<file path="src/rtl/gpio_bus_master_pkg.sv">
// -----------------------------------------------------------------------------
// gpio_pkg
//   Shared types and helpers for the GPIO register-bus initiator:
//     - gpio_op_e     : host command opcodes (values 6 and 7 are illegal)
//     - gpio_state_e  : initiator FSM states
//     - GPIO_*_ADDR   : register map of the GPIO block
//     - legal_addr()  : address decode against the register map
//     - rmw_value()   : read-modify-write data path for SET/CLR/TOGGLE
//   Helpers work on 64-bit operands so any ADDR_WIDTH/DATA_WIDTH up to 64 can
//   use them through a zero-extending cast.
// -----------------------------------------------------------------------------
package gpio_pkg;

    typedef enum logic [2:0] {
        OP_READ   = 3'd0,
        OP_WRITE  = 3'd1,
        OP_SET    = 3'd2,
        OP_CLR    = 3'd3,
        OP_TOGGLE = 3'd4,
        OP_POLL   = 3'd5
    } gpio_op_e;

    typedef enum logic [2:0] {
        ST_IDLE,
        ST_RD_ADDR,
        ST_RD_CAP,
        ST_WR,
        ST_RSP
    } gpio_state_e;

    localparam logic [63:0] GPIO_IN_ADDR  = 64'h000;
    localparam logic [63:0] GPIO_OUT_ADDR = 64'h004;
    localparam logic [63:0] GPIO_DIR_ADDR = 64'h008;

    function automatic logic legal_addr(input logic [63:0] addr);
        return (addr == GPIO_IN_ADDR) || (addr == GPIO_OUT_ADDR) ||
               (addr == GPIO_DIR_ADDR);
    endfunction

    // New register value for a bit operation applied to the value r just read.
    function automatic logic [63:0] rmw_value(input gpio_op_e op,
                                              input logic [63:0] r,
                                              input logic [63:0] m);
        case (op)
            OP_SET:    return r | m;
            OP_CLR:    return r & ~m;
            OP_TOGGLE: return r ^ m;
            default:   return r;
        endcase
    endfunction

endpackage

</file>
<file path="src/rtl/gpio_bus_master_if.sv">
// -----------------------------------------------------------------------------
// gpio_bus_master_if
//   Bundles the host command channel, the response channel and the GPIO
//   register bus seen by gpio_bus_master.
//     cmd_*    : host command (valid/ready)
//     rsp_*    : response back to the host (valid/ready)
//     ADDRESS/WRITE/WDATA/RDATA : GPIO register bus
//   modport master : the initiator (gpio_bus_master)
//   modport slave  : the environment (command source, response sink and
//                    GPIO register block)
// -----------------------------------------------------------------------------
interface gpio_bus_master_if #(
    parameter int ADDR_WIDTH = 32,
    parameter int DATA_WIDTH = 32
);
    logic                  cmd_valid;
    logic                  cmd_ready;
    logic [2:0]            cmd_op;
    logic [ADDR_WIDTH-1:0] cmd_addr;
    logic [DATA_WIDTH-1:0] cmd_data;
    logic [DATA_WIDTH-1:0] cmd_mask;

    logic                  rsp_valid;
    logic                  rsp_ready;
    logic [DATA_WIDTH-1:0] rsp_data;
    logic                  rsp_err;

    logic [ADDR_WIDTH-1:0] ADDRESS;
    logic                  WRITE;
    logic [DATA_WIDTH-1:0] WDATA;
    logic [DATA_WIDTH-1:0] RDATA;

    modport master (
        input  cmd_valid, cmd_op, cmd_addr, cmd_data, cmd_mask, rsp_ready, RDATA,
        output cmd_ready, rsp_valid, rsp_data, rsp_err, ADDRESS, WRITE, WDATA
    );

    modport slave (
        output cmd_valid, cmd_op, cmd_addr, cmd_data, cmd_mask, rsp_ready, RDATA,
        input  cmd_ready, rsp_valid, rsp_data, rsp_err, ADDRESS, WRITE, WDATA
    );
endinterface

</file>
<file path="src/rtl/gpio_bus_master.sv">
// -----------------------------------------------------------------------------
// gpio_bus_master
//   Initiator for the GPIO register bus. Accepts one host command at a time
//   and turns it into bus writes, 1-cycle-latency bus reads, read-modify-write
//   bit operations or a bounded poll, then returns one response.
//
//   Ports:
//     clk    : clock
//     rst_n  : asynchronous active-low reset
//     bus    : gpio_bus_master_if.master (command, response and register bus)
//
//   Parameters:
//     ADDR_WIDTH, DATA_WIDTH : bus widths (<= 64)
//     POLL_MAX               : poll read iterations before timeout (>= 1)
// -----------------------------------------------------------------------------
module gpio_bus_master
    import gpio_pkg::*;
#(
    parameter int ADDR_WIDTH = 32,
    parameter int DATA_WIDTH = 32,
    parameter int POLL_MAX   = 1024
) (
    input  logic                   clk,
    input  logic                   rst_n,
    gpio_bus_master_if.master      bus
);

    localparam int               CNT_W     = $clog2(POLL_MAX + 1);
    localparam logic [CNT_W-1:0] POLL_LAST = CNT_W'(POLL_MAX - 1);

    gpio_state_e           state_q, state_d;
    logic [2:0]            op_q, op_d;
    logic [DATA_WIDTH-1:0] mask_q, mask_d;
    logic [DATA_WIDTH-1:0] data_q, data_d;
    logic [CNT_W-1:0]      cnt_q, cnt_d;
    logic [ADDR_WIDTH-1:0] address_q, address_d;
    logic                  write_q, write_d;
    logic [DATA_WIDTH-1:0] wdata_q, wdata_d;
    logic [DATA_WIDTH-1:0] rsp_data_q, rsp_data_d;
    logic                  rsp_err_q, rsp_err_d;

    logic                  cmd_err;
    logic                  poll_hit;
    logic [DATA_WIDTH-1:0] rmw_data;

    assign bus.cmd_ready = (state_q == ST_IDLE);
    assign bus.rsp_valid = (state_q == ST_RSP);
    assign bus.rsp_data  = rsp_data_q;
    assign bus.rsp_err   = rsp_err_q;
    assign bus.ADDRESS   = address_q;
    assign bus.WRITE     = write_q;
    assign bus.WDATA     = wdata_q;

    // Commands rejected up front: unknown opcode, unmapped address, or any
    // write-type operation aimed at the read-only input register.
    assign cmd_err = (bus.cmd_op > 3'd5) ||
                     !legal_addr(64'(bus.cmd_addr)) ||
                     ((64'(bus.cmd_addr) == GPIO_IN_ADDR) &&
                      (bus.cmd_op inside {OP_WRITE, OP_SET, OP_CLR, OP_TOGGLE}));

    assign poll_hit = ((bus.RDATA & mask_q) == (data_q & mask_q));
    assign rmw_data = DATA_WIDTH'(rmw_value(gpio_op_e'(op_q), 64'(bus.RDATA),
                                            64'(mask_q)));

    always_comb begin
        state_d    = state_q;
        op_d       = op_q;
        mask_d     = mask_q;
        data_d     = data_q;
        cnt_d      = cnt_q;
        address_d  = address_q;
        write_d    = 1'b0;
        wdata_d    = wdata_q;
        rsp_data_d = rsp_data_q;
        rsp_err_d  = rsp_err_q;

        case (state_q)
            ST_IDLE: begin
                if (bus.cmd_valid) begin
                    op_d   = bus.cmd_op;
                    mask_d = bus.cmd_mask;
                    data_d = bus.cmd_data;
                    cnt_d  = '0;
                    if (cmd_err) begin
                        state_d    = ST_RSP;
                        rsp_err_d  = 1'b1;
                        rsp_data_d = '0;
                    end else begin
                        address_d = bus.cmd_addr;
                        rsp_err_d = 1'b0;
                        if (bus.cmd_op == OP_WRITE) begin
                            state_d = ST_WR;
                            write_d = 1'b1;
                            wdata_d = bus.cmd_data;
                        end else begin
                            state_d = ST_RD_ADDR;
                        end
                    end
                end
            end

            // Address is on the bus this cycle; the slave answers next cycle.
            ST_RD_ADDR: state_d = ST_RD_CAP;

            ST_RD_CAP: begin
                case (op_q)
                    OP_READ: begin
                        rsp_data_d = bus.RDATA;
                        state_d    = ST_RSP;
                    end
                    OP_POLL: begin
                        if (poll_hit || (cnt_q == POLL_LAST)) begin
                            rsp_data_d = bus.RDATA;
                            rsp_err_d  = !poll_hit;
                            state_d    = ST_RSP;
                        end else begin
                            cnt_d   = cnt_q + CNT_W'(1);
                            state_d = ST_RD_ADDR;
                        end
                    end
                    default: begin
                        wdata_d = rmw_data;
                        write_d = 1'b1;
                        state_d = ST_WR;
                    end
                endcase
            end

            // WRITE is registered from write_d, so it is high exactly in WR.
            ST_WR: begin
                rsp_data_d = wdata_q;
                state_d    = ST_RSP;
            end

            ST_RSP: begin
                if (bus.rsp_ready) begin
                    state_d = ST_IDLE;
                end
            end

            default: state_d = ST_IDLE;
        endcase
    end

    always_ff @(posedge clk or negedge rst_n) begin
        if (!rst_n) begin
            state_q    <= ST_IDLE;
            op_q       <= '0;
            mask_q     <= '0;
            data_q     <= '0;
            cnt_q      <= '0;
            address_q  <= '0;
            write_q    <= 1'b0;
            wdata_q    <= '0;
            rsp_data_q <= '0;
            rsp_err_q  <= 1'b0;
        end else begin
            state_q    <= state_d;
            op_q       <= op_d;
            mask_q     <= mask_d;
            data_q     <= data_d;
            cnt_q      <= cnt_d;
            address_q  <= address_d;
            write_q    <= write_d;
            wdata_q    <= wdata_d;
            rsp_data_q <= rsp_data_d;
            rsp_err_q  <= rsp_err_d;
        end
    end

endmodule

</file>
<file path="src/flat_wrapper.sv">
// flat-port wrapper written by rule: the top's interface ports become plain ports
module gpio_bus_master_flat import gpio_pkg::*;
#(
    parameter int ADDR_WIDTH = 32,
    parameter int DATA_WIDTH = 32,
    parameter int POLL_MAX   = 1024
)
  (clk, rst_n, bus_cmd_valid, bus_cmd_op, bus_cmd_addr, bus_cmd_data, bus_cmd_mask, bus_rsp_ready, bus_RDATA, bus_cmd_ready, bus_rsp_valid, bus_rsp_data, bus_rsp_err, bus_ADDRESS, bus_WRITE, bus_WDATA);
  gpio_bus_master_if #(.ADDR_WIDTH(ADDR_WIDTH), .DATA_WIDTH(DATA_WIDTH)) bus_i ();
  input  logic clk;
  input  logic rst_n;
  input wire logic [$bits(bus_i.cmd_valid)-1:0] bus_cmd_valid;
  input wire logic [$bits(bus_i.cmd_op)-1:0] bus_cmd_op;
  input wire logic [$bits(bus_i.cmd_addr)-1:0] bus_cmd_addr;
  input wire logic [$bits(bus_i.cmd_data)-1:0] bus_cmd_data;
  input wire logic [$bits(bus_i.cmd_mask)-1:0] bus_cmd_mask;
  input wire logic [$bits(bus_i.rsp_ready)-1:0] bus_rsp_ready;
  input wire logic [$bits(bus_i.RDATA)-1:0] bus_RDATA;
  output wire logic [$bits(bus_i.cmd_ready)-1:0] bus_cmd_ready;
  output wire logic [$bits(bus_i.rsp_valid)-1:0] bus_rsp_valid;
  output wire logic [$bits(bus_i.rsp_data)-1:0] bus_rsp_data;
  output wire logic [$bits(bus_i.rsp_err)-1:0] bus_rsp_err;
  output wire logic [$bits(bus_i.ADDRESS)-1:0] bus_ADDRESS;
  output wire logic [$bits(bus_i.WRITE)-1:0] bus_WRITE;
  output wire logic [$bits(bus_i.WDATA)-1:0] bus_WDATA;
  assign bus_i.cmd_valid = bus_cmd_valid;
  assign bus_i.cmd_op = bus_cmd_op;
  assign bus_i.cmd_addr = bus_cmd_addr;
  assign bus_i.cmd_data = bus_cmd_data;
  assign bus_i.cmd_mask = bus_cmd_mask;
  assign bus_i.rsp_ready = bus_rsp_ready;
  assign bus_i.RDATA = bus_RDATA;
  assign bus_cmd_ready = bus_i.cmd_ready;
  assign bus_rsp_valid = bus_i.rsp_valid;
  assign bus_rsp_data = bus_i.rsp_data;
  assign bus_rsp_err = bus_i.rsp_err;
  assign bus_ADDRESS = bus_i.ADDRESS;
  assign bus_WRITE = bus_i.WRITE;
  assign bus_WDATA = bus_i.WDATA;
  gpio_bus_master #(.ADDR_WIDTH(ADDR_WIDTH), .DATA_WIDTH(DATA_WIDTH), .POLL_MAX(POLL_MAX)) u_core (.clk(clk), .rst_n(rst_n), .bus(bus_i));
endmodule
</file>
<file path="config.mk">
export PLATFORM = ihp-sg13g2
export DESIGN_NAME = gpio_bus_master_flat
export DESIGN_NICKNAME = d
export VERILOG_FILES = /design/src/rtl/gpio_bus_master_pkg.sv /design/src/rtl/gpio_bus_master_if.sv /design/src/rtl/gpio_bus_master.sv /design/src/flat_wrapper.sv
export SDC_FILE = /design/constraint.sdc
export NUM_CORES = 1
export LEC_CHECK = 0
export ABC_AREA = 1
export BUFFER_PORTS_ARGS = -buffer_cell sg13g2_buf_2
export CORE_ASPECT_RATIO = 0.5
export CORE_MARGIN = 20
export CORE_UTILIZATION = 33
export DETAILED_ROUTE_END_ITERATION = 10
export GPL_TIMING_DRIVEN = 0
export SKIP_CTS_REPAIR_TIMING = 1
export SLEW_MARGIN = 0
export SYNTH_ARGS = -nofsm -noshare
export SYNTH_HDL_FRONTEND = slang
export SYNTH_SLANG_ARGS = --single-unit
</file>
<file path="constraint.sdc">
create_clock -name clk -period 2.3 [get_ports clk]
set_clock_uncertainty 0.2 [all_clocks]
set_input_delay 0.345 -clock clk [delete_from_list [all_inputs] [get_ports clk]]
set_output_delay 0.345 -clock clk [all_outputs]
set_load 0.02 [all_outputs]
</file>
<file path="ihp-sg13g2_excerpts/config.mk">
# Excerpt of ihp-sg13g2/config.mk
# The design's config.mk overrides what is set with ?=.
export DONT_USE_CELLS += \
sg13g2_lgcp_1 \
sg13g2_sighold \
sg13g2_slgcp_1 \
sg13g2_dfrbp_2
export CORE_MARGIN ?= 17.5
export PLACE_DENSITY ?= 0.65
export MIN_ROUTING_LAYER    ?= Metal2
export MAX_ROUTING_LAYER    ?= Metal5
</file>
<file path="ihp-sg13g2_excerpts/tech.lef">
# Excerpt of ihp-sg13g2/lef/sg13g2_tech.lef
LAYER Metal2
  TYPE ROUTING ;
  DIRECTION VERTICAL ;
  PITCH 0.48 ;
  WIDTH 0.20 ;
END Metal2
LAYER Metal3
  TYPE ROUTING ;
  DIRECTION HORIZONTAL ;
  PITCH 0.42 ;
  WIDTH 0.20 ;
END Metal3
LAYER Metal4
  TYPE ROUTING ;
  DIRECTION VERTICAL ;
  PITCH 0.48 ;
  WIDTH 0.20 ;
END Metal4
LAYER Metal5
  TYPE ROUTING ;
  DIRECTION HORIZONTAL ;
  PITCH 0.42 ;
  WIDTH 0.20 ;
END Metal5
# Excerpt of ihp-sg13g2/lef/sg13g2_stdcell.lef
SITE CoreSite
  CLASS CORE ;
  SIZE 0.48 BY 3.78 ;
END CoreSite
</file>
<file path="ihp-sg13g2_excerpts/setRC.tcl">
# Excerpt of ihp-sg13g2/setRC.tcl
# kohm/um and pF/um, for estimates until the routed wires are extracted.
set_layer_rc -layer Metal2 -resistance 2.53519E-03 -capacitance 1.69121E-04
set_layer_rc -layer Metal3 -resistance 1.54329E-03 -capacitance 1.82832E-04
set_layer_rc -layer Metal4 -resistance 6.31424E-04 -capacitance 1.66454E-04
set_layer_rc -layer Metal5 -resistance 6.84051E-04 -capacitance 8.57431E-05
set_wire_rc -signal -resistance 2.07259E-03 -capacitance 1.73072E-04
set_wire_rc -clock -resistance 2.48603E-03 -capacitance 1.44812E-04
</file>
<file path="ihp-sg13g2_excerpts/cells.lib">
/* Parts of the Liberty data used for synthesis and timing (excerpt, values as in the source). It
   holds, for a selection of cell families, the type with the most total area after synthesis of the
   first run. It also covers part of the worst setup path after layout of the first run. Some of
   that path's arcs have their delay table, in full. Other cells, attributes and tables are omitted.
   */
/* ihp-sg13g2/lib/sg13g2_stdcell_typ_1p20V_25C.lib */
library (sg13g2_stdcell_typ_1p20V_25C) {
  delay_model : table_lookup;
  capacitive_load_unit (1,pf);
  leakage_power_unit : "1pW";
  time_unit : "1ns";
  voltage_unit : "1V";
  input_threshold_pct_fall : 50;
  input_threshold_pct_rise : 50;
  nom_temperature : 25;
  nom_voltage : 1.2;
  output_threshold_pct_fall : 50;
  output_threshold_pct_rise : 50;
  slew_lower_threshold_pct_fall : 20;
  slew_lower_threshold_pct_rise : 20;
  slew_upper_threshold_pct_fall : 80;
  slew_upper_threshold_pct_rise : 80;
  operating_conditions (sg13g2_stdcell_typ_1p20V_25C) {
    process : 1;
    temperature : 25;
    voltage : 1.2;
  }
  lu_table_template (TIMING_DELAY_7x7ds1) {
    variable_1 : input_net_transition;
    variable_2 : total_output_net_capacitance;
  }
  cell (sg13g2_buf_4) {
    area : 14.5152;
    pin (X) {
      direction : "output";
      function : "A";
      timing () {
        related_pin : "A";
        timing_sense : positive_unate;
        timing_type : combinational;
        cell_fall (TIMING_DELAY_7x7ds1) {
          index_1 ("0.0186, 0.0966, 0.174, 0.3294, 0.6408, 1.263, 2.5074");
          index_2 ("0.001, 0.0936, 0.156, 0.2592, 0.432, 0.72, 1.2");
          values ( \
            "0.0624446, 0.126646, 0.162059, 0.219971, 0.3164, 0.47678, 0.744084", \
            "0.0998451, 0.165055, 0.200625, 0.258456, 0.354944, 0.515315, 0.782426", \
            "0.124525, 0.191821, 0.227359, 0.285247, 0.381483, 0.541902, 0.809068", \
            "0.159644, 0.231784, 0.267445, 0.325087, 0.421314, 0.581694, 0.848629", \
            "0.206049, 0.287523, 0.324136, 0.381138, 0.476863, 0.636349, 0.903047", \
            "0.260422, 0.356317, 0.393672, 0.451581, 0.546171, 0.704788, 0.970741", \
            "0.316414, 0.433542, 0.476436, 0.536923, 0.632485, 0.792146, 1.05667" \
          );
        }
      }
    }
    pin (A) {
      direction : "input";
      capacitance : 0.00370215;
    }
  }
  cell (sg13g2_dfrbpq_1) {
    area : 48.9888;
    cell_leakage_power : 510.516;
    pin (Q) {
      direction : "output";
      function : "IQ";
    }
    pin (CLK) {
      direction : "input";
      capacitance : 0.00276968;
    }
    pin (D) {
      direction : "input";
      capacitance : 0.00141962;
    }
    pin (RESET_B) {
      direction : "input";
      capacitance : 0.00508666;
    }
    ff (IQ,IQN) {
      clear : "RESET_B'";
      clocked_on : "CLK";
      next_state : "D";
    }
  }
  cell (sg13g2_nand2_1) {
    area : 7.2576;
    cell_leakage_power : 81.2456;
    pin (Y) {
      direction : "output";
      function : "!(A*B)";
    }
    pin (A) {
      direction : "input";
      capacitance : 0.00288593;
    }
    pin (B) {
      direction : "input";
      capacitance : 0.00297812;
    }
  }
  cell (sg13g2_nand2_2) {
    area : 10.8864;
    pin (Y) {
      direction : "output";
      function : "!(A*B)";
      timing () {
        related_pin : "B";
        timing_sense : negative_unate;
        timing_type : combinational;
        cell_fall (TIMING_DELAY_7x7ds1) {
          index_1 ("0.0186, 0.0966, 0.174, 0.3294, 0.6408, 1.263, 2.5074");
          index_2 ("0.001, 0.0468, 0.078, 0.1296, 0.216, 0.36, 0.6");
          values ( \
            "0.0335398, 0.133185, 0.199677, 0.309473, 0.493418, 0.799786, 1.31017", \
            "0.0573555, 0.170153, 0.237361, 0.347459, 0.53152, 0.838136, 1.34871", \
            "0.0707263, 0.201703, 0.271956, 0.383336, 0.567648, 0.874229, 1.38559", \
            "0.0874377, 0.253501, 0.332187, 0.450887, 0.638709, 0.946017, 1.45676", \
            "0.109149, 0.33448, 0.431088, 0.567201, 0.771483, 1.08904, 1.60204", \
            "0.141235, 0.454795, 0.580609, 0.752435, 0.993675, 1.34648, 1.8855", \
            "0.190172, 0.620193, 0.797667, 1.02807, 1.33693, 1.76615, 2.37824" \
          );
        }
      }
    }
    pin (A) {
      direction : "input";
      capacitance : 0.00559162;
    }
    pin (B) {
      direction : "input";
      capacitance : 0.00571313;
    }
  }
  cell (sg13g2_nor2b_1) {
    area : 9.072;
    pin (Y) {
      direction : "output";
      function : "!(A+!B_N)";
      timing () {
        related_pin : "A";
        timing_sense : negative_unate;
        timing_type : combinational;
        cell_fall (TIMING_DELAY_7x7ds1) {
          index_1 ("0.0186, 0.0966, 0.174, 0.3294, 0.6408, 1.263, 2.5074");
          index_2 ("0.001, 0.0234, 0.039, 0.0648, 0.108, 0.18, 0.3");
          values ( \
            "0.0218649, 0.0737125, 0.108211, 0.165156, 0.260477, 0.419347, 0.684112", \
            "0.0430792, 0.119788, 0.157283, 0.215415, 0.310776, 0.469645, 0.734273", \
            "0.0544813, 0.15415, 0.198173, 0.261727, 0.359744, 0.518857, 0.783385", \
            "0.0687593, 0.205549, 0.262289, 0.339516, 0.449647, 0.615229, 0.880707", \
            "0.0872191, 0.280762, 0.358065, 0.460062, 0.597672, 0.79008, 1.07372", \
            "0.108967, 0.384378, 0.495463, 0.635317, 0.822715, 1.06855, 1.40809", \
            "0.130693, 0.515384, 0.677396, 0.882971, 1.1426, 1.48354, 1.92662" \
          );
        }
      }
    }
    pin (A) {
      direction : "input";
      capacitance : 0.00292348;
    }
    pin (B_N) {
      direction : "input";
      capacitance : 0.00226593;
    }
  }
  cell (sg13g2_o21ai_1) {
    area : 9.072;
    cell_leakage_power : 126.64;
    pin (Y) {
      direction : "output";
      function : "!((A1+A2)*B1)";
    }
    pin (A1) {
      direction : "input";
      capacitance : 0.00337155;
    }
    pin (A2) {
      direction : "input";
      capacitance : 0.0033406;
    }
    pin (B1) {
      direction : "input";
      capacitance : 0.00320963;
    }
  }
}
</file>
Yosys cells after proc, flatten, opt, wreduce, memory -nomap -nowiden. Cells that the tools add are included.

Memories kept: 0. Input port bits: 135. Bits in read-only memories: 0. Register bits: 179. RAM bits: 0. Word-level logic and storage cells: 100. Bits in latches: 0.

Reductions and logical operators: 22. Div/mod/pow operators: 0. Mux-type cells: 32. Order comparisons: 1. Shift-type cells: 0. Eq/ne operators: 27. Bitwise gates (word level): 7. $add $sub $neg: 1. Multiply operators: 0.

Operator list (number): $mux W32 (7); $pmux W32 S3 (2); $pmux W32 S2 (2); $and A32 B32 Y32 (3); $mux W11 (3); $eq A32 B3 Y1 const B (1); $eq A32 B32 Y1 (1); $eq A32 B4 Y1 const B (1); $logic_not A32 Y1 (1); $not A32 Y32 (1); $or A32 B32 Y32 (1); $xor A32 B32 Y32 (1); $pmux W11 S2 (1); $eq A3 B2 Y1 const B (6); $pmux W3 S5 (1); $eq A3 B3 Y1 const B (4); $mux W3 (4); $add A11 B1 Y11 const B (1); $eq A11 B10 Y1 const B (1); $ne A2 B2 Y1 const B (5); $reduce_and A5 Y1 (2); $mux W1 (8); $ne A2 B1 Y1 const B (4); $reduce_and A4 Y1 (2); other kinds (17) (27).

Longest topological paths before layout. Gate-level depths: netlist of the first run.

Depth in word-level cells: 9. Mapped depth: 15. Mapped depth without buffers: 13.

Worst setup path before layout of the first run. Ideal clock, no wire load.

Path kind: input to register. Start point: input bus_cmd_addr[8]. End point: register u_core.wdata_q[14], in the netlist u_core.bus.WDATA[14]. Slack: 0.663 ns. Stages: 10. Arrival time: 1.314 ns. Required time: 1.977 ns. Path through: nor4_1 > nor2b_1 > nor2b_1 > nand2_1 > a22oi_1 > buf_1 > buf_2 > buf_1 > nor2_1 > a21oi_1.

Longest elaborated chain between the ends: 8. Elaborated cells on any way between the ends: 11. Those cells by class: eq/ne: 3; reduce/logical: 8.

RTL lines: start, declared (RTL line flat_wrapper.sv:14) `input wire logic [$bits(bus_i.cmd_addr)-1:0] bus_cmd_addr;`; $eq A32 B3 Y1 / $logic_not A32 Y1 (equally long branches) (RTL line gpio_bus_master_pkg.sv:36, gpio_bus_master.sv:58); $logic_or A1 B1 Y1 (2 in a row) (RTL line gpio_bus_master_pkg.sv:36) `return (addr == GPIO_IN_ADDR) || (addr == GPIO_OUT_ADDR) ||`; $logic_not A1 Y1 (RTL line gpio_bus_master.sv:57) `!legal_addr(64'(bus.cmd_addr)) ||`; $logic_or A1 B1 Y1 (RTL line gpio_bus_master.sv:56) `assign cmd_err = (bus.cmd_op > 3'd5) ||`; $logic_or A1 B1 Y1 (*) (RTL line gpio_bus_master.sv:57); $ne A2 B2 Y1 (no line) (*); $reduce_and A5 Y1 (no line) (*); end signal, assigned (RTL line gpio_bus_master.sv:165) `wdata_q <= wdata_d;`; end, declared (RTL line gpio_bus_master.sv:38) `logic [DATA_WIDTH-1:0] wdata_q, wdata_d;`.

Mark *: on every way between the ends. The rest lies on a longest branch, timed or not. A chain may end at the register's enable or synchronous reset.

Worst setup path after layout of the first run.
Start point: register u_core.cnt_q[0]. End point: register u_core.rsp_data_q[13], in the netlist u_core.bus.rsp_data[13].

Longest elaborated chain between the ends: 4.

RTL lines: start, declared (RTL line gpio_bus_master.sv:35) `logic [CNT_W-1:0] cnt_q, cnt_d;`; start signal, assigned (RTL line gpio_bus_master.sv:162) `cnt_q <= cnt_d;`; $eq A11 B10 Y1 (RTL line gpio_bus_master.sv:112) `if (poll_hit || (cnt_q == POLL_LAST)) begin`; $logic_or A1 B1 Y1 (RTL line gpio_bus_master.sv:112); $ne A3 B2 Y1 (no line); $reduce_and A5 Y1 (no line); end signal, assigned (RTL line gpio_bus_master.sv:166) `rsp_data_q <= rsp_data_d;`; end, declared (RTL line gpio_bus_master.sv:39) `logic [DATA_WIDTH-1:0] rsp_data_q, rsp_data_d;`.

Every way passes these cells.

The excerpt's cells in the synthesized netlist of the first run.
Cells by type: dfrbpq_1 (number 179, area of all instances 8769.0 sq um); nand2_1 (number 146, area of all instances 1059.6 sq um); o21ai_1 (number 107, area of all instances 970.7 sq um); nand2_2 (number 61, area of all instances 664.1 sq um); nor2b_1 (number 42, area of all instances 381.0 sq um); buf_4 (number 1, area of all instances 14.5 sq um); types not in the excerpt (19) (number 504, area of all instances 4449.4 sq um); total (number 1040, area of all instances 16308.3 sq um).

Cell delays on the worst setup path of the routed design of the first run. Loads are pin plus wire capacitance. Wire resistance can move a delay away from a plain table lookup.

Path kind: register to register. Launch clock arrival: 0.2883 ns.

Arcs: dfrbpq_1 (arc CLK -> Q, edge in and out rise -> rise, input wire delay 0.0000 ns, input transition 0.0212 ns, load 0.0196 pF, cell delay 0.2118 ns, output arrival 0.5001 ns); nand2_2 (arc A -> Y, edge in and out rise -> fall, input wire delay 0.0001 ns, input transition 0.0872 ns, load 0.0187 pF, cell delay 0.0918 ns, output arrival 0.5920 ns); nor3_2 (arc A -> Y, edge in and out fall -> rise, input wire delay 0.0003 ns, input transition 0.0749 ns, load 0.0134 pF, cell delay 0.1438 ns, output arrival 0.7361 ns); nand3_1 (arc C -> Y, edge in and out rise -> fall, input wire delay 0.0002 ns, input transition 0.1169 ns, load 0.0138 pF, cell delay 0.1690 ns, output arrival 0.9053 ns); nor3_2 (arc C -> Y, edge in and out fall -> rise, input wire delay 0.0002 ns, input transition 0.1367 ns, load 0.0150 pF, cell delay 0.1448 ns, output arrival 1.0503 ns); nand3_1 (arc A -> Y, edge in and out rise -> fall, input wire delay 0.0002 ns, input transition 0.1381 ns, load 0.0104 pF, cell delay 0.1441 ns, output arrival 1.1945 ns); nor2b_2 (arc A -> Y, edge in and out fall -> rise, input wire delay 0.0001 ns, input transition 0.1207 ns, load 0.0075 pF, cell delay 0.0770 ns, output arrival 1.2716 ns); nor2b_1 (arc A -> Y, edge in and out rise -> fall, input wire delay 0.0001 ns, input transition 0.0644 ns, load 0.0062 pF, cell delay 0.0498 ns, output arrival 1.3214 ns); nand2_2 (arc A -> Y, edge in and out fall -> rise, input wire delay 0.0000 ns, input transition 0.0340 ns, load 0.0107 pF, cell delay 0.0391 ns, output arrival 1.3606 ns); buf_8 (arc A -> X, edge in and out rise -> rise, input wire delay 0.0001 ns, input transition 0.0449 ns, load 0.0138 pF, cell delay 0.0736 ns, output arrival 1.4343 ns); buf_2 (arc A -> X, edge in and out rise -> rise, input wire delay 0.0001 ns, input transition 0.0216 ns, load 0.0632 pF, cell delay 0.1501 ns, output arrival 1.5845 ns); nand2_2 (arc B -> Y, edge in and out rise -> fall, input wire delay 0.0010 ns, input transition 0.1349 ns, load 0.0101 pF, cell delay 0.0882 ns, output arrival 1.6737 ns); buf_4 (arc A -> X, edge in and out fall -> fall, input wire delay 0.0001 ns, input transition 0.0648 ns, load 0.0438 pF, cell delay 0.1135 ns, output arrival 1.7873 ns); buf_8 (arc A -> X, edge in and out fall -> fall, input wire delay 0.0020 ns, input transition 0.0482 ns, load 0.0240 pF, cell delay 0.0852 ns, output arrival 1.8746 ns); buf_2 (arc A -> X, edge in and out fall -> fall, input wire delay 0.0000 ns, input transition 0.0251 ns, load 0.0749 pF, cell delay 0.1561 ns, output arrival 2.0307 ns); nand2_2 (arc A -> Y, edge in and out fall -> rise, input wire delay 0.0016 ns, input transition 0.1230 ns, load 0.0071 pF, cell delay 0.0552 ns, output arrival 2.0875 ns); nand2_2 (arc A -> Y, edge in and out rise -> fall, input wire delay 0.0001 ns, input transition 0.0432 ns, load 0.0037 pF, cell delay 0.0407 ns, output arrival 2.1283 ns).

Arrival time: 2.1284 ns. Required time: 2.2726 ns. Slack: 0.1443 ns.

==> results.sh, run 1 <==
export IMPL_muxShareOfSynthArea=0.03671
export IMPL_yosys_register_bits=179
export IMPL_crit_type="flop to flop"
export IMPL_die_area_mm2=0.06989
export IMPL_drc=0
export IMPL_nets=1554
export IMPL_clock_latency_ns=0.29
export IMPL_vias=8743
export IMPL_wl_metal2_mm=27.00
export IMPL_grt_usage=0.08588
export IMPL_post_dp_hpwl_mm=37.58
export IMPL_initial_core_util=0.3436
export IMPL_swShare=0.2436
export IMPL_layout_drive_gt1_share=0.2657
export IMPL_first_global_vias=8676
export IMPL_startpoint_type="flop"
export IMPL_place_gp_congestion=0.5052
export IMPL_routed_via_density=6.114
export IMPL_ys_top_cells_by_count="dfrbpq_1, nand2_1, nor2_1"
export IMPL_end_kind="flop"
export IMPL_finalMaxSlewViolations=0
export IMPL_synth_nets=1175
export IMPL_tightest_slew_ns=0.2929
export IMPL_post_drt_wl_per_cell_um=32.77
export IMPL_yosys_cell_types_count=25
export IMPL_ys_flop_type="dfrbpq_1"
export IMPL_place_ws_ns=-0.3706
export IMPL_dieWidth_um=354.4
export IMPL_htreeDepth=5
export IMPL_clk_pin_slew_ns=0.02
export IMPL_hold_class="input pin to flop"
export IMPL_core_area_mm2=0.04746
export IMPL_synth_compound_area_frac=0.1097
export IMPL_power_density_mw_per_mm2=571.9
export IMPL_metal3_length_mm=17.30
export IMPL_crit_arrival_ns=2.13
export IMPL_area_growth_pct=31.85
export IMPL_wirelength_mm=46.86
export IMPL_synth_xor_area_share=0.009791
export IMPL_drv_fanout=1
export IMPL_violations="max-fanout violations"
export IMPL_yosysSeqAreaShare=0.5377
export IMPL_yosysTopAreaCell="dfrbpq_1"
export IMPL_p_leak_nw=1782
export IMPL_die_h_um=197.2
export IMPL_worst_ir_drop_vdd_uv=13190
export IMPL_cp_max_fo=8
export IMPL_port_buffer_count=234
export IMPL_row_count=40
export IMPL_fin_ws_ns=0.1443
export IMPL_status="finished with violations"
export IMPL_switching_power_mw=2.995
export IMPL_cap_viol_max_count=0
export IMPL_synth_comb_area_leader="simple AND/OR/NAND/NOR gates"
export IMPL_p_int_mw=9.301
export IMPL_hold_violations=0
export IMPL_clockBufferDepth=3
export IMPL_grt_antenna_before_repair=0
export IMPL_grt_start_max_net_pins=17
export IMPL_synth_simple_area_share=0.2440
export IMPL_dp_cells=1358
export IMPL_synth_area_leaders="dfrbpq_1, nand2_1, o21ai_1"
export IMPL_synth_area_mm2=0.01631
export IMPL_pwr_share_seq=0.457
export IMPL_gr_total_overflow=0
export IMPL_cts_tree="done"
export IMPL_final_setup_viol_count=0
export IMPL_clkSinkCount=179
export IMPL_final_min_clock_period_ns=2.156
export IMPL_diodes=0
export IMPL_routed_wl_metal4_mm=2.501
export IMPL_max_freq_mhz=463.9
export IMPL_drt_first_pass_iters=5
export IMPL_final_cells=1430
export IMPL_fillers=2792
export IMPL_numCtsBuffers=49
export IMPL_slew_headroom=0.8832
export IMPL_yosysWarnings=1
export IMPL_antenna_left=0
export IMPL_first_iter_violations=574
export IMPL_p_clk_frac=0.352
export IMPL_p_comb_frac=0.191
export IMPL_synth_most_common_cell="dfrbpq_1"
export IMPL_grt_pass1_wl_mm=67.98
export IMPL_synthCells=1040
export IMPL_yosysTopAreaCellShare=0.5377
export IMPL_tap_cells=0
export IMPL_rsz0062_at_grt="no"
export IMPL_syn_area_per_cell_um2=15.68
export IMPL_fin_hold_ws_ns=0.02483
export IMPL_boundaryPins=235
export IMPL_post_route_period_util=0.9373
export IMPL_ctsRootBufferMaster="buf_16"
export IMPL_required_ns=2.27
[metrics by stage]
stage                     utilization  cell area (um2)  total power [mW]  setup TNS, ns
after floorplan                     -            16310             6.938              0
after global placement         0.3883            18430             7.772        -122.62
after detailed placement       0.4012            19040             7.933         -15.38
after CTS                      0.4495            21340             12.28         -9.328
after global routing           0.4531            21500             12.72              0
final                          0.4531            21500             12.30              0
[logic make-up after synthesis]
group	Yosys count
AOI/OAI and AO/OA	190
xor gates and xnor gates	11
buffers and inverters	152
DFF	179
muxes	33
and+or+nand+nor	475
[cell type report]
type | count | area, um2 | area share
buffer | 55 | 488.1 | 0.02270
sequential | 179 | 8769 | 0.4078
clock inverter | 13 | 70.76 | 0.003291
clock buffer | 49 | 2223 | 0.1034
timing repair buffer | 328 | 2885 | 0.1342
multi-input combinational | 709 | 6539 | 0.3041
inverter | 97 | 529.8 | 0.02464
[path summary, 6_finish.rpt]
check,start,endpoint,slack [ns],depth (start not counted)
max in group asynchronous,rst_n,u_core.mask_q[16]$_DFFE_PN0P_,0.74,5
setup reg to reg,u_core.cnt_q[0]$_DFFE_PN0P_,u_core.bus.rsp_data[13]$_DFFE_PN0P_,0.14,16
min in group asynchronous,rst_n,u_core.cnt_q[10]$_DFFE_PN0P_,0.26,2
hold / removal,bus_cmd_mask[14],u_core.mask_q[14]$_DFFE_PN0P_,0.02,3
setup / recovery,u_core.cnt_q[0]$_DFFE_PN0P_,u_core.bus.rsp_data[13]$_DFFE_PN0P_,0.14,16
hold reg to reg,u_core.bus.ADDRESS[6]$_DFFE_PN0P_,u_core.bus.ADDRESS[6]$_DFFE_PN0P_,0.07,1
[power groups by stage]
stage | clock network, mW | logic (mW) | registers (mW)
4_1_cts | 4.35 | 2.32 | 5.61
3_3_place_gp | 0 | 2.15 | 5.63
5_1_grt | 4.48 | 2.57 | 5.67
6_report | 4.33 | 2.35 | 5.62
2_1_floorplan | 0 | 1.25 | 5.69
3_5_place_dp | 0 | 2.29 | 5.64
[cells in the final DEF, fill, tap and decap left out, drive strengths merged, types with 3 or more instances in the layout]
| master | count |
|---|---|
| a21oi | 47 |
| inv | 110 |
| nor2 | 110 |
| nor2b | 43 |
| xnor2 | 9 |
| nand3 | 79 |
| nand2 | 207 |
| dlygate4sd3 | 3 |
| buf | 429 |
| nand2b | 7 |
| nor3 | 24 |
| mux2 | 33 |
| dfrbpq | 179 |
| a22oi | 35 |
| o21ai | 107 |
[registers in the layout (all words and copies together), names as in the netlist]
signal and cells:
u_core.bus.ADDRESS 32, u_core.state_q 3, u_core.bus.rsp_err 1, u_core.op_q 3, u_core.mask_q 32, u_core.bus.WRITE 1
u_core.bus.rsp_data 32, u_core.cnt_q 11, u_core.bus.WDATA 32, u_core.data_q 32
[per-layer routing]
metal,track usage,part of all wire,up-vias
Metal5,0.0005794,0.0012,-
Metal1,-,-,4331
Metal2,0.2357,0.58,4058
Metal4,0.004818,0.053,7
Metal3,0.1165,0.37,347
[worst max-delay path, stage by stage (launching register included)]
cell and delay, ns:
dfrbpq_1 0.21, nand2_2 0.09, nor3_2 0.14, nand3_1 0.17, nor3_2 0.14, nand3_1 0.14, nor2b_2 0.08, nor2b_1 0.05
nand2_2 0.04, buf_8 0.07, buf_2 0.15, nand2_2 0.09, buf_4 0.11, buf_8 0.09, buf_2 0.16, nand2_2 0.06
nand2_2 0.04
No activity file was read; power rests on OpenSTA's default activity.
==> run 2, diff against run 1 <==
PLACE_DENSITY = 0.55   (was default)
==> run 2 against run 1 <==
  * The flow still finishes with violations (max-fanout violations)
  * Worst hold slack got worse by 0.0053 ns
  * Core utilization increased by 0.29 points
  * Combinational power about the same
  * Final cell count increased by 0.63%
  * Sequential power about the same
  * Register-to-register slack about the same
  * First-iteration DRC count increased by 3.7%
  * Power increased by 0.12%
  * Critical path type is now input pin to flop
  * Largest cell class unchanged
  * Global-route usage increased by 0.36 points
  * Flip-flop and latch count unchanged
  * Die area unchanged
  * Sequential share of layout area decreased by 0.26 points
==> results.sh, run 2 (synthesis gave the netlist of run 1 again) <==
export IMPL_fillers=2854
export IMPL_slew_headroom=0.8171
export IMPL_htreeDepth=5
export IMPL_end_kind="flop"
export IMPL_critPathBufInv=6
export IMPL_grt_antenna_before_repair=0
export IMPL_nets=1563
export IMPL_first_global_vias=8750
export IMPL_boundaryPins=235
export IMPL_final_min_clock_period_ns=2.200
export IMPL_port_buffer_count=234
export IMPL_cp_max_fo=8
export IMPL_die_h_um=197.2
export IMPL_dpl_instance_area_mm2=0.01905
export IMPL_hold_class="input pin to flop"
export IMPL_drt_first_pass_iters=4
export IMPL_pwr_share_seq=0.456
export IMPL_routed_via_density=5.994
export IMPL_violations="max-fanout violations"
export IMPL_p_comb_frac=0.192
export IMPL_fin_util=0.4560
export IMPL_swShare=0.2439
export IMPL_numCtsBuffers=49
export IMPL_ctsRootBufferMaster="buf_16"
export IMPL_core_area_mm2=0.04746
export IMPL_final_cell_mix="buf_2, dfrbpq_1, nand2_1"
export IMPL_wirelength_mm=48.92
export IMPL_finalMaxSlewViolations=0
export IMPL_busiest_layer="Metal2"
export IMPL_fin_ws_ns=0.09964
export IMPL_fin_hold_ws_ns=0.01953
export IMPL_max_freq_mhz=454.5
export IMPL_crit_path_top_delay_cell="nor4_1"
export IMPL_p_clk_frac=0.353
export IMPL_tightest_slew_ns=0.4586
export IMPL_drc=0
export IMPL_clkSinkCount=179
export IMPL_post_dp_hpwl_mm=38.84
export IMPL_grt_metal3_usage=0.1437
export IMPL_p_leak_nw=1760
export IMPL_layout_drive_gt1_share=0.2641
export IMPL_antenna_left=0
export IMPL_post_route_period_util=0.9567
export IMPL_gr_total_overflow=0
export IMPL_required_ns=2.27
export IMPL_place_gp_congestion=0.5364
export IMPL_cap_viol_max_count=0
export IMPL_grt_start_max_net_pins=17
export IMPL_worst_ir_drop_vdd_uv=13600
export IMPL_die_area_mm2=0.06989
export IMPL_switching_power_mw=3.003
export IMPL_grt_pass1_wl_mm=70.21
export IMPL_grt_usage=0.08951
export IMPL_clock_latency_ns=0.30
export IMPL_post_drt_wl_per_cell_um=33.99
export IMPL_clockBufferDepth=3
export IMPL_power_density_mw_per_mm2=568.9
export IMPL_p_int_mw=9.308
export IMPL_crit_type="input pin to flop"
export IMPL_vias=8625
export IMPL_globalRoutemetal2Util=0.2214
export IMPL_startpoint_type="input pin"
export IMPL_dieWidth_um=354.4
export IMPL_drv_fanout=1
export IMPL_cp_top_family="buffers and inverters"
export IMPL_hold_violations=0
export IMPL_diodes=0
export IMPL_slowest_delay_ns=0.37
export IMPL_regToRegSetupSlack_ns=0.14
export IMPL_area_growth_pct=32.70
export IMPL_final_setup_viol_count=0
export IMPL_row_count=40
export IMPL_crit_chain="buf_2 -> nor2_1 -> xor2_1 -> nor2_1 -> nor4_1 -> nand2_1 -> a22oi_1 -> buf_1 -> buf_2 -> buf_4 -> buf_1 -> buf_4 -> a21oi_1"
export IMPL_crit_arrival_ns=2.17
export IMPL_final_common_cell="buf_2"
export IMPL_first_iter_violations=595
export IMPL_final_cell_area_mm2=0.02164
export IMPL_cts_tree="done"
export IMPL_place_ws_ns=-0.3743
export IMPL_initial_core_util=0.3436
export IMPL_status="finished with violations"
export IMPL_fin_tns_setup_ns=0
export IMPL_tap_cells=0
export IMPL_clk_pin_slew_ns=0.02
export IMPL_globalRoutemetal4Util=0.001525
run 2: power by group through the flow:
stage / registers [mW] / logic (mW) / clock network (mW)
after global routing: 5.66 / 2.60 / 4.50
after CTS: 5.61 / 2.33 / 4.36
after floorplan: 5.69 / 1.25 / 0
final: 5.61 / 2.36 / 4.34
after detailed placement: 5.63 / 2.30 / 0
after global placement: 5.63 / 2.18 / 0
run 2: layer usage:
layer	part of all wire	routed length [um]
Metal2	0.54	26350
Metal3	0.43	21050
Metal4	0.030	1468
Metal5	0.0010	49
run 2: tightest hold or removal path: cells and delay by family:
family / cells / cell delay, ns
buffers and inverters: 1 / 0.06
AND/OR/NAND/NOR: 1 / 0.04
AO/OA/AOI/OAI: 1 / 0.04
run 2: final timing paths:
check	depth (start not counted)	start	end
max	13	bus_cmd_op[0]	u_core.bus.WDATA[30]$_DFFE_PN0P_
min	3	bus_cmd_mask[21]	u_core.mask_q[21]$_DFFE_PN0P_
max reg2reg	16	u_core.cnt_q[0]$_DFFE_PN0P_	u_core.bus.rsp_data[3]$_DFFE_PN0P_
min reg2reg	1	u_core.bus.ADDRESS[29]$_DFFE_PN0P_	u_core.bus.ADDRESS[29]$_DFFE_PN0P_
max in group asynchronous	6	rst_n	u_core.bus.ADDRESS[20]$_DFFE_PN0P_
min in group asynchronous	3	rst_n	u_core.mask_q[7]$_DFFE_PN0P_
run 2: final cells by class:
type,instances,area (um2),area share
Clock inverter,13,70.76,0.003270
Timing Repair Buffer,337,3030,0.1400
Inverter,97,529.8,0.02448
Buffer,55,488.1,0.02255
Multi-Input combinational cell,709,6532,0.3018
Clock buffer,49,2223,0.1027
Sequential cell,179,8769,0.4052
run 2: stage by stage:
stage               total power, mW  std cells
floorplan                     6.938       1040
global placement              7.816       1274
detailed placement            7.936       1359
CTS                           12.29       1421
global route                  12.76       1439
finish                        12.31       1439
==> run 3, diff against run 2 <==
clock period = 2.8 ns   (was 2.3 ns; I/O delays follow)
==> run 3 against run 2 <==
  * The run still ends with max-fanout violations unresolved
  * Critical endpoint is now u_core.bus.WDATA[19]$_DFFE_PN0P_
  * Non-clock buffer count down 18
  * Power shrank 18%
  * Combinational power fell by 19%
  * Critical path depth is 2 higher
  * Global-route usage unchanged
==> results.sh, run 3 (synthesis gave the netlist of run 1 again) <==
export IMPL_gr_total_overflow=0
export IMPL_finalMaxSlewViolations=0
export IMPL_routed_via_density=5.990
export IMPL_fin_util=0.4497
export IMPL_multi_input_area_mm2=0.006528
export IMPL_critPathBufInv=9
export IMPL_row_count=40
export IMPL_tightest_slew_ns=0.4722
export IMPL_end_kind="flop"
export IMPL_wirelength_mm=48.74
export IMPL_tap_cells=0
export IMPL_post_drt_wl_per_cell_um=34.30
export IMPL_critPathLaunch="u_core.state_q[1]$_DFFE_PN0P_"
export IMPL_clk_pin_slew_ns=0.02
export IMPL_drv_fanout=1
export IMPL_hold_depth=1
export IMPL_final_cell_area_mm2=0.02134
export IMPL_clkSinkCount=179
export IMPL_numCtsBuffers=49
export IMPL_boundaryPins=235
export IMPL_dieWidth_um=354.4
export IMPL_area_growth_pct=30.87
export IMPL_crit_chain="nor2b_1 -> nand2_1 -> buf_2 -> buf_1 -> inv_1 -> buf_2 -> nand2_1 -> a22oi_1 -> buf_1 -> buf_2 -> buf_1 -> buf_1 -> buf_1 -> nor2_1 -> a21oi_1"
export IMPL_worst_ir_drop_vdd_uv=10410
export IMPL_cp_depth=15
export IMPL_fin_ws_ns=0.1883
export IMPL_finalPower_mw=10.09
export IMPL_rsz0062_at_grt="no"
export IMPL_layout_drive_gt1_share=0.2533
export IMPL_slew_headroom=0.8117
export IMPL_nets=1545
export IMPL_dp_cells=1359
export IMPL_crit_type="flop to flop"
export IMPL_core_area_mm2=0.04746
export IMPL_final_min_clock_period_ns=2.612
export IMPL_grt_antenna_before_repair=0
export IMPL_die_area_mm2=0.06989
export IMPL_cts_tree="done"
export IMPL_dpl_instance_area_mm2=0.01905
export IMPL_grt_pass1_wl_mm=70.21
export IMPL_diodes=0
export IMPL_place_ws_ns=0.05074
export IMPL_final_setup_viol_count=0
export IMPL_htreeDepth=5
export IMPL_place_gp_congestion=0.5364
export IMPL_drc=0
export IMPL_seqCellArea_mm2=0.008769
export IMPL_first_iter_violations=525
export IMPL_cp_top_family="buffers and inverters"
export IMPL_crit_arrival_ns=2.57
export IMPL_crit_path_top_delay_cell="buf_1"
export IMPL_post_dp_hpwl_mm=38.84
export IMPL_vias=8512
export IMPL_final_common_cell="buf_2"
export IMPL_hold_class="flop to flop"
export IMPL_grt_start_max_net_pins=17
export IMPL_final_cells=1421
export IMPL_first_global_vias=8750
export IMPL_p_leak_nw=1770
export IMPL_post_route_period_util=0.9328
export IMPL_max_freq_mhz=382.9
export IMPL_holdCritStartpoint="u_core.bus.ADDRESS[29]$_DFFE_PN0P_"
export IMPL_power_density_mw_per_mm2=472.6
export IMPL_violations="max-fanout violations"
export IMPL_initial_core_util=0.3436
export IMPL_clock_latency_ns=0.29
export IMPL_antenna_left=0
export IMPL_reg2reg_depth=15
export IMPL_crit_top_cell="buf_1"
export IMPL_startpoint_type="flop"
export IMPL_cp_max_fo=8
export IMPL_clockBufferDepth=3
export IMPL_port_buffer_count=234
export IMPL_r2r_start="u_core.state_q[1]$_DFFE_PN0P_"
export IMPL_status="finished with violations"
export IMPL_drt_first_pass_iters=5
export IMPL_die_h_um=197.2
export IMPL_required_ns=2.76
export IMPL_cap_viol_max_count=0
export IMPL_hold_violations=0
export IMPL_fillers=2875
export IMPL_slowest_delay_ns=0.24
export IMPL_final_cell_mix="buf_2, dfrbpq_1, nand2_1"
export IMPL_grt_usage=0.08951
export IMPL_ctsRootBufferMaster="buf_16"
-- run 3: worst reg2reg max path: stages, from the launching register on --
cell      delay [ns]
dfrbpq_1        0.20
nor2b_1         0.14
nand2_1         0.07
buf_2           0.09
buf_1           0.20
inv_1           0.18
buf_2           0.19
nand2_1         0.10
a22oi_1         0.09
buf_1           0.11
buf_2           0.11
buf_1           0.23
buf_1           0.19
buf_1           0.24
nor2_1          0.07
a21oi_1         0.08
-- run 3: per-stage QoR --
stage               hold WS (ns)  setup TNS (ns)
finish                   0.06924               0
CTS                      0.06476               0
detailed placement       0.06632               0
floorplan                0.08549               0
global placement         0.06505          -57.58
global route             0.05265               0
-- run 3: power breakdown --
| part | internal (mW) | switching, mW | total (mW) |
|---|---|---|---|
| clock network | 2.55 | 1.02 | 3.57 |
| registers | 4.34 | 0.273 | 4.61 |
| logic | 0.731 | 1.18 | 1.91 |
-- run 3: metal layers --
layer   routed length, um  share of wire  global-route usage
Metal2              26280           0.54              0.2214
Metal4               1368          0.028            0.001525
Metal5                  0              0                   0
Metal3              21090           0.43              0.1437
-- run 3: cell type report --
cell class | instances | area share
inverter | 97 | 0.02474
sequential | 179 | 0.4108
clock buffer | 49 | 0.1041
timing repair buffer | 319 | 0.1284
multi-input combinational | 709 | 0.3058
buffer | 55 | 0.02270
clock inverter | 13 | 0.003315
-- run 3: final timing paths --
path / endpoint / slack [ns]
max reg2reg: u_core.bus.WDATA[19]$_DFFE_PN0P_ / 0.19
min: u_core.bus.ADDRESS[29]$_DFFE_PN0P_ / 0.07
max in group asynchronous: u_core.bus.ADDRESS[20]$_DFFE_PN0P_ / 0.93
min in group asynchronous: u_core.mask_q[5]$_DFFE_PN0P_ / 0.56
max: u_core.bus.WDATA[19]$_DFFE_PN0P_ / 0.19
min reg2reg: u_core.bus.ADDRESS[29]$_DFFE_PN0P_ / 0.07
